File: config.mk
export PLATFORM = asap7
export DESIGN_NAME = mem_access_stage
export DESIGN_NICKNAME = d
export VERILOG_FILES = /design/src/rtl/mem_access_stage.sv
export SDC_FILE = /design/constraint.sdc
export NUM_CORES = 1
export LEC_CHECK = 0
export BUFFER_PORTS_ARGS = -buffer_cell BUFx2_ASAP7_75t_R
export CAP_MARGIN = 20
export CORE_MARGIN = 0.75
export CORE_UTILIZATION = 45
export CORNER = BC
export CTS_CLUSTER_SIZE = 12
export DETAILED_ROUTE_END_ITERATION = 8
export GPL_TIMING_DRIVEN = 0
export PLACE_DENSITY = 0.78
export SKIP_LAST_GASP = 1
export SYNTH_ARGS = -nofsm -noshare
export SYNTH_HDL_FRONTEND = slang
export SYNTH_SLANG_ARGS = --single-unit
File: constraint.sdc
# times in ps, capacitances in fF
create_clock -name CLK -period 220 [get_ports CLK]
set_input_delay 33 -clock CLK [delete_from_list [all_inputs] [get_ports CLK]]
set_output_delay 33 -clock CLK [all_outputs]
set_load 0.5 [all_outputs]
File: src/rtl/mem_access_stage.sv
// mem_access_stage: OTTER memory-access (M) stage with data-bus FSM and M-to-W register.
// Ports: E-to-M fields in (RegWriteM..MemSignM), StallM out, dmem_* request/response bus,
//        M-to-W register outputs (RegWriteW..PCPlus4W).
// Optional macro MISALIGN_TRAP_EN: misaligned half/word accesses skip the bus, suppress
//        the register write and pulse the extra output MisalignW for one W cycle.
//        Without it, low address bits are masked per access size.
module mem_access_stage #(
    parameter int ADDR_W = 32,
    parameter int XLEN   = 32
) (
    input  logic              CLK,
    input  logic              RST,
    input  logic              RegWriteM,
    input  logic [1:0]        ResultSrcM,
    input  logic              MemWriteM,
    input  logic [XLEN-1:0]   ALUResultM,
    input  logic [XLEN-1:0]   WriteDataM,
    input  logic [4:0]        RdM,
    input  logic [XLEN-1:0]   PCPlus4M,
    input  logic [1:0]        MemSizeM,
    input  logic              MemSignM,
    output logic              StallM,
    output logic              dmem_req,
    output logic              dmem_we,
    output logic [ADDR_W-1:0] dmem_addr,
    output logic [3:0]        dmem_be,
    output logic [31:0]       dmem_wdata,
    input  logic              dmem_gnt,
    input  logic              dmem_rvalid,
    input  logic [31:0]       dmem_rdata,
    output logic              RegWriteW,
    output logic [1:0]        ResultSrcW,
    output logic [XLEN-1:0]   ALUResultW,
    output logic [XLEN-1:0]   ReadDataW,
    output logic [4:0]        RdW,
`ifdef MISALIGN_TRAP_EN
    output logic              MisalignW,
`endif
    output logic [XLEN-1:0]   PCPlus4W
);

    typedef enum logic [0:0] {
        IDLE   = 1'b0,
        WAIT_R = 1'b1
    } state_e;

    typedef struct packed {
        logic            regwrite;
        logic [1:0]      resultsrc;
        logic [XLEN-1:0] alu;
        logic [XLEN-1:0] rdata;
        logic [4:0]      rd;
        logic [XLEN-1:0] pc4;
    } w_t;

    state_e state_q, state_d;
    w_t     w_q, w_d;

    logic        is_load;
    logic        is_store;
    logic        mis;
    logic        go;
    logic        gnt_ok;
    logic        rv_ok;
    logic        done;
    logic [1:0]  a_raw;
    logic [1:0]  a;
    logic [31:0] shifted;
    logic [31:0] ext;

    assign a_raw    = ALUResultM[1:0];
    assign is_load  = (ResultSrcM == 2'b01) && !MemWriteM;
    assign is_store = MemWriteM;

    // Offset actually used for lane selection; half/word ignore the low bits
    always_comb begin
        a = a_raw;
        case (MemSizeM)
            2'b00:   a = a_raw;
            2'b01:   a = {a_raw[1], 1'b0};
            default: a = 2'b00;
        endcase
    end

`ifdef MISALIGN_TRAP_EN
    assign mis = (is_load || is_store) &&
                 (((MemSizeM == 2'b01) && a_raw[0]) ||
                  (MemSizeM[1] && (a_raw != 2'b00)));
`else
    assign mis = 1'b0;
`endif

    // go: an access that really uses the bus
    assign go       = (is_load || is_store) && !mis;
    assign dmem_req = !RST && go && (state_q == IDLE);
    assign dmem_we  = dmem_req && is_store;
    assign gnt_ok   = dmem_req && dmem_gnt;
    assign rv_ok    = (state_q == WAIT_R) && dmem_rvalid;
    assign done     = !go || (is_store && gnt_ok) || rv_ok;
    assign StallM   = go && !done;

    assign dmem_addr = {ALUResultM[ADDR_W-1:2], 2'b00};

    always_comb begin
        dmem_be    = 4'b1111;
        dmem_wdata = WriteDataM[31:0];
        case (MemSizeM)
            2'b00: begin
                dmem_be    = 4'b0001 << a;
                dmem_wdata = {4{WriteDataM[7:0]}};
            end
            2'b01: begin
                dmem_be    = 4'b0011 << a;
                dmem_wdata = {2{WriteDataM[15:0]}};
            end
            default: begin
                dmem_be    = 4'b1111;
                dmem_wdata = WriteDataM[31:0];
            end
        endcase
    end

    // MemSignM = 1 selects zero extension
    assign shifted = dmem_rdata >> {a, 3'b000};

    always_comb begin
        ext = shifted;
        case (MemSizeM)
            2'b00:   ext = {{24{!MemSignM && shifted[7]}}, shifted[7:0]};
            2'b01:   ext = {{16{!MemSignM && shifted[15]}}, shifted[15:0]};
            default: ext = shifted;
        endcase
    end

    always_comb begin
        state_d = state_q;
        case (state_q)
            IDLE: begin
                if (is_load && gnt_ok) begin
                    state_d = WAIT_R;
                end
            end
            WAIT_R: begin
                if (dmem_rvalid) begin
                    state_d = IDLE;
                end
            end
            default: state_d = IDLE;
        endcase
    end

    // A stalled cycle forwards a bubble with every field zeroed
    always_comb begin
        w_d = '0;
        if (done) begin
            w_d.regwrite  = RegWriteM && !mis;
            w_d.resultsrc = ResultSrcM;
            w_d.alu       = ALUResultM;
            w_d.rdata     = rv_ok ? ext : '0;
            w_d.rd        = RdM;
            w_d.pc4       = PCPlus4M;
        end
    end

    always_ff @(posedge CLK) begin
        if (RST) begin
            state_q <= IDLE;
            w_q     <= '0;
        end else begin
            state_q <= state_d;
            w_q     <= w_d;
        end
    end

`ifdef MISALIGN_TRAP_EN
    logic mis_q, mis_d;

    assign mis_d = done && mis;

    always_ff @(posedge CLK) begin
        if (RST) begin
            mis_q <= 1'b0;
        end else begin
            mis_q <= mis_d;
        end
    end

    assign MisalignW = mis_q;
`endif

    assign RegWriteW  = w_q.regwrite;
    assign ResultSrcW = w_q.resultsrc;
    assign ALUResultW = w_q.alu;
    assign ReadDataW  = w_q.rdata;
    assign RdW        = w_q.rd;
    assign PCPlus4W   = w_q.pc4;

endmodule

-- Yosys cells after proc, flatten, opt, wreduce, memory -nomap -nowiden
Cells that the tools add are included.
- input port bits: 144
- logic and storage cells: 44
- flip-flop bits (word level): 105
- bitwise operators: 3
- muxes and demuxes: 7
- eq/ne operators: 2
- shifts and indexed selects: 3
- reduce and logical (&&, ||, !) cells: 22
- operator list (cell ; count):
    32-bit one-hot mux with 2 select lines ; 2
    32-bit by 5-bit >> shifter with 32-bit output ; 1
    1-bit logical AND ; 11
    4-bit one-hot mux with 2 select lines ; 1
    1-bit logical NOT ; 5
    2-bit by 1-bit equality test with 1-bit output, second input constant ; 2
    2-bit one-hot mux with 2 select lines ; 1
    1-bit by 2-bit left shift with 4-bit output, first input constant ; 1
    2-bit by 2-bit left shift with 4-bit output, first input constant ; 1
    1-bit logical OR ; 3
    1-bit inverter ; 3
    3-bit OR reduction ; 1
    2-bit logical NOT ; 1
    1-bit two-way mux ; 2
    1-bit one-hot mux with 2 select lines ; 1
    2-bit OR reduction ; 1

-- Depth between registers and ports, before layout
- depth after elaboration: 11
- depth in mapped cells: 8
- mapped depth without buffers: 5

-- Worst setup path before layout
No wires, ideal clock.
- kind: input to register
- from: input MemSizeM[1]
- to: register w_q (netlist bit ReadDataW[21])
- slack: 45.0 ps
- buffers on the path: 3
- stages: 8
- required time: 204.9 ps
- arrival: 159.9 ps
- setup time: 15.1 ps
- cells stage by stage: BUFx6f > INVx6 > NAND2x2 > BUFx6f > AOI211x1 > AOI211x1 > BUFx6f > OA21x2
- cells in the longest elaborated chain, start to end: 5
- elaborated cells between the ends (all ways): 7
- RTL lines (what ; line ; text):
    start: declaration ; 20 ; input logic [1:0] MemSizeM,
    2-bit by 1-bit equality test with 1-bit output or 2-bit logical NOT (tied branches) ; 78, 128 ;
    2-bit one-hot mux with 2 select lines ; 78 ; case (MemSizeM)
    32-bit by 5-bit >> shifter with 32-bit output ; 124 ; assign shifted = dmem_rdata >> {a, 3'b000};
    1-bit logical AND, on equally long branches ; 130, 129 ;
    32-bit one-hot mux with 2 select lines (*) ; 128 ; case (MemSizeM)
    end signal: assignment ; 171 ; w_q <= w_d;
    end: declaration ; 57 ; w_t w_q, w_d;
Every way passes the cells marked *; elsewhere a longest branch is shown, timed or not.
A chain may end at the register's enable or synchronous reset.

-- Final worst setup path
- from: register state_q
- to: output StallM
- cells in the longest elaborated chain, start to end: 8
- elaborated cells between the ends (all ways): 9
- RTL lines (what ; line ; text):
    start: declaration ; 56 ; state_e state_q, state_d;
    start signal: assignment ; 170 ; state_q <= state_d;
    1-bit inverter ; n/a ;
    1-bit logical AND ; 95 ; assign dmem_req = !RST && go && (state_q == IDLE);
    1-bit logical AND ; 97 ; assign gnt_ok = dmem_req && dmem_gnt;
    1-bit logical AND ; 99 ; assign done = !go || (is_store && gnt_ok) || rv_ok;
    1-bit logical OR ; 99 ;
    1-bit logical OR (*) ; 99 ;
    1-bit logical NOT (*) ; 100 ; assign StallM = go && !done;
    1-bit logical AND (*) ; 100 ;
    end: declaration ; 22 ; output logic StallM,
Marked as above.

==> flow_metrics.py <==
metrics = {
    "status": {
        "run_status": "finished clean",
    },
    "clock_tree": {
        "clk_pin_slew_ps": 24,
        "htreeDepth": 3,
        "insertion_delay_ps": 49,
        "cts-resized-gates": 0,
        "postCtsHoldBufs": 70,
        "cts_sinks": 105,
        "cts_buffers": 9,
        "cts_root_buf": "BUFx4",
        "cts_tree": "done",
        "cts_buffer_depth": 2,
        "postCtsSetupRepairBufs": 0,
    },
    "power": {
        "p_leak_uw": 0.0627,
        "p_per_area_nw_per_um2": 15700,
        "ir_drop_mv": 5.88,
    },
    "floorplan": {
        "dieArea_um2": 181,
        "io_pins": 319,
        "rows": 44,
        "die_w_um": 13.5,
        "core_um2": 142,
        "start_util": 0.455,
        "die_h_um": 13.5,
    },
    "synth": {
        "synth_top_area_frac": 0.475,
        "synth_area_leader_cell": "DFFHQNx1",
        "postSynthAreaPerCell_um2": 0.119,
        "yosys_warnings": 1,
        "synth.area.top_cells": "DFFHQNx1 48%, AND2x2 18%, INVx1 7.5%",
        "synth-simple-area-share": 0.215,
        "ys.flop_type": "DFFHQNx1",
        "synthDistinctLibCells": 25,
        "yosys-top-cells-count": "129 x AND2x2, 111 x INVx1, 105 x DFFHQNx1, 66 x BUFx2, 46 x AO21x1",
        "seq_area_frac_synth": 0.475,
        "synth_comb_area_leader": "simple AND/OR/NAND/NOR gates",
        "syn-cell-area_um2": 64.5,
        "async_reset_ff_frac": 0,
        "ys_seq_elements": 105,
        "synth-compound-area-share": 0.150,
        "postSynthCellCount": 541,
        "synth_fa_ha_area_frac": 0,
        "synth_most_common_cell": "AND2x2",
        "yosys.area_share.xor_xnor": 0,
    },
    "route": {
        "wl_per_cell_um": 1.78,
        "drt_pass1_iterations": 4,
        "wl_m4_um": 332,
        "remaining_drc_errors": 0,
        "drt_iter0_drc": 55,
        "antenna_left": 0,
        "drt-m2-wl_um": 567,
        "routed_wl_mm": 1.84,
        "num_vias": 5774,
        "dr_wl_m3_um": 857,
        "avgViaCountPerCell": 5.60,
    },
    "critical_path": {
        "crit_top_cell": "BUFx2",
        "cp-start-kind": "flop",
        "crit_arrival_ps": 158,
        "worstPathMaxFanout": 8,
        "crit_buf_inv": 2,
        "critPathTopFamily": "flip-flops",
        "ff2ff_path_depth": 6,
        "worst_path_max_delay_cell": "DFFHQNx1",
        "crit_path_max_incr_delay_ps": 38,
        "reg2reg_setup_slack_ps": 49,
        "path_depth": 4,
        "timing.rr.end": "ALUResultW[1]$_SDFF_PP0_",
        "critical_path_required_ps": 187,
        "end_kind": "primary output",
        "crit_chain": "BUFx2 -> AND4x1 -> NOR2x1 -> BUFx2",
        "r2r-start": "state_q$_SDFF_PP0_",
        "path_class": "flop to primary output",
    },
    "cells_and_area": {
        "areaGrowthSynthToFinish_pct": 51.3,
        "drive_gt1_frac": 0.679,
        "final_nets": 1082,
        "diodes": 0,
        "fill_cells": 688,
        "post-route-util": 0.688,
    },
    "hold_path": {
        "whs_endpoint": "PCPlus4W[17]$_SDFF_PP0_",
        "worstHoldPathType": "primary input to flop",
        "worstHoldStart": "PCPlus4M[17]",
        "hold_path_depth": 3,
    },
    "global_route": {
        "grt_pass1_vias": 5877,
        "grt_usage": 0.123,
        "grt_pass1_wl_mm": 2.79,
        "grt_max_degree": 19,
        "overflow": 0,
    },
    "sta": {
        "setup-violations-final": 0,
        "tns_ps": 0,
        "fin_crit_ps": 191,
        "slew_headroom": 0.774,
        "post-route-period-util": 0.868,
        "finClkSkew_ps": 3.03,
        "timing.fmax_mhz": 5240,
        "slew_viol_final": 0,
        "rsz0062_at_grt": "no",
        "tightest_slew_ps": 72.2,
        "hold_violations": 0,
    },
    "placed_design": {
        "hpwl_mm": 1.47,
        "io_buffers": 315,
        "gp_congestion": 0.620,
    },
    "flow_run": {
        "cap_violations": 0,
    },
}
-- worst register-to-register path: stages (launching register included) --
cell	delay [ps]
DFFHQNx1	38
BUFx2	22
AND3x1	21
OA21x2	15
BUFx2	21
BUFx2	26
AND2x2	20
-- how the worst max path moves through the flow --
stage                  startpoint                  endpoint  slack, ps
2_1_floorplan         MemSizeM[1]  ReadDataW[21]$_SDFF_PP0_         45
3_3_place_gp        ALUResultM[1]  ReadDataW[24]$_SDFF_PP0_         24
3_5_place_dp        ALUResultM[1]  ReadDataW[23]$_SDFF_PP0_         21
4_1_cts        state_q$_SDFF_PP0_                    StallM         29
5_1_grt        state_q$_SDFF_PP0_                    StallM         23
6_report       state_q$_SDFF_PP0_                    StallM         29
-- flip-flops by register name (all words and copies together) (netlist names) --
| register | count |
|---|---|
| ALUResultW | 32 |
| PCPlus4W | 32 |
| ReadDataW | 32 |
| RdW | 5 |
| ResultSrcW | 2 |
| RegWriteW | 1 |
| state_q | 1 |
-- cell families after synthesis --
family	Yosys count
flops	105
buf+inv	182
other cells	1
compound gates	96
simple gates	157
-- report_power, final --
part | total (µW) | internal [µW] | switching [µW]
clock network | 444 | 189 | 256
logic | 332 | 205 | 127
registers | 752 | 745 | 7.93
total | 1530 | 1140 | 390
-- metrics by stage --
step           instances  power (µW)  area (µm²)  hold WS, ps  setup WS (ps)
2_1_floorplan        542         935        64.5         36.0           45.0
3_3_place_gp         945        1080        90.0         47.9           24.1
3_5_place_dp         945        1080        90.0         48.0           21.3
4_1_cts             1031        1530        97.5         4.24           28.8
5_1_grt             1031        1570        97.5         2.05           22.6
6_report            1031        1530        97.5         4.99           29.0
-- routing by layer --
metal	GRT usage	share of wire
M7	0	0
M5	0.0372	0.045
M3	0.256	0.47
M2	0.223	0.31
M4	0.0827	0.18
M6	0	0
-- cell usage in the layout, fill, tap and decap left out --
cell type,count
BUFx2,451
AND2x2,129
INVx1,111
DFFHQNx1,105
AO21x1,46
OA21x2,28
AND3x1,15
BUFx4,9
OA211x2,8
AO32x1,5
NOR2x1,4
BUFx6f,3
NAND2x1,2
OR2x2,2
OAI21x1,2
AOI21x1,2
AOI211x1,2
OR3x1,2
AO221x1,2
TIELOx1,2
CKINVDCx5p33,2
INVx5,2
INVx6,1
NAND2x2,1
BUFx3,1
AND4x1,1
OAI22x1,1
AND5x1,1
BUFx24,1
BUFx4f,1
INVx3,1
-- layout make-up --
cell class                      count  area (µm²)  area share
Inverter                          112        4.97      0.0510
Buffer                             70        5.34      0.0547
Clock buffer                       11        1.47      0.0151
Sequential cell                   105        30.6       0.314
Multi-Input combinational cell    253        23.5       0.241
Tap cell                           88        2.57      0.0263
Tie cell                            2      0.0875    0.000897
Clock inverter                      5       0.919     0.00942
Timing Repair Buffer              385        28.1       0.288
(Power assumes the default switching activity.)
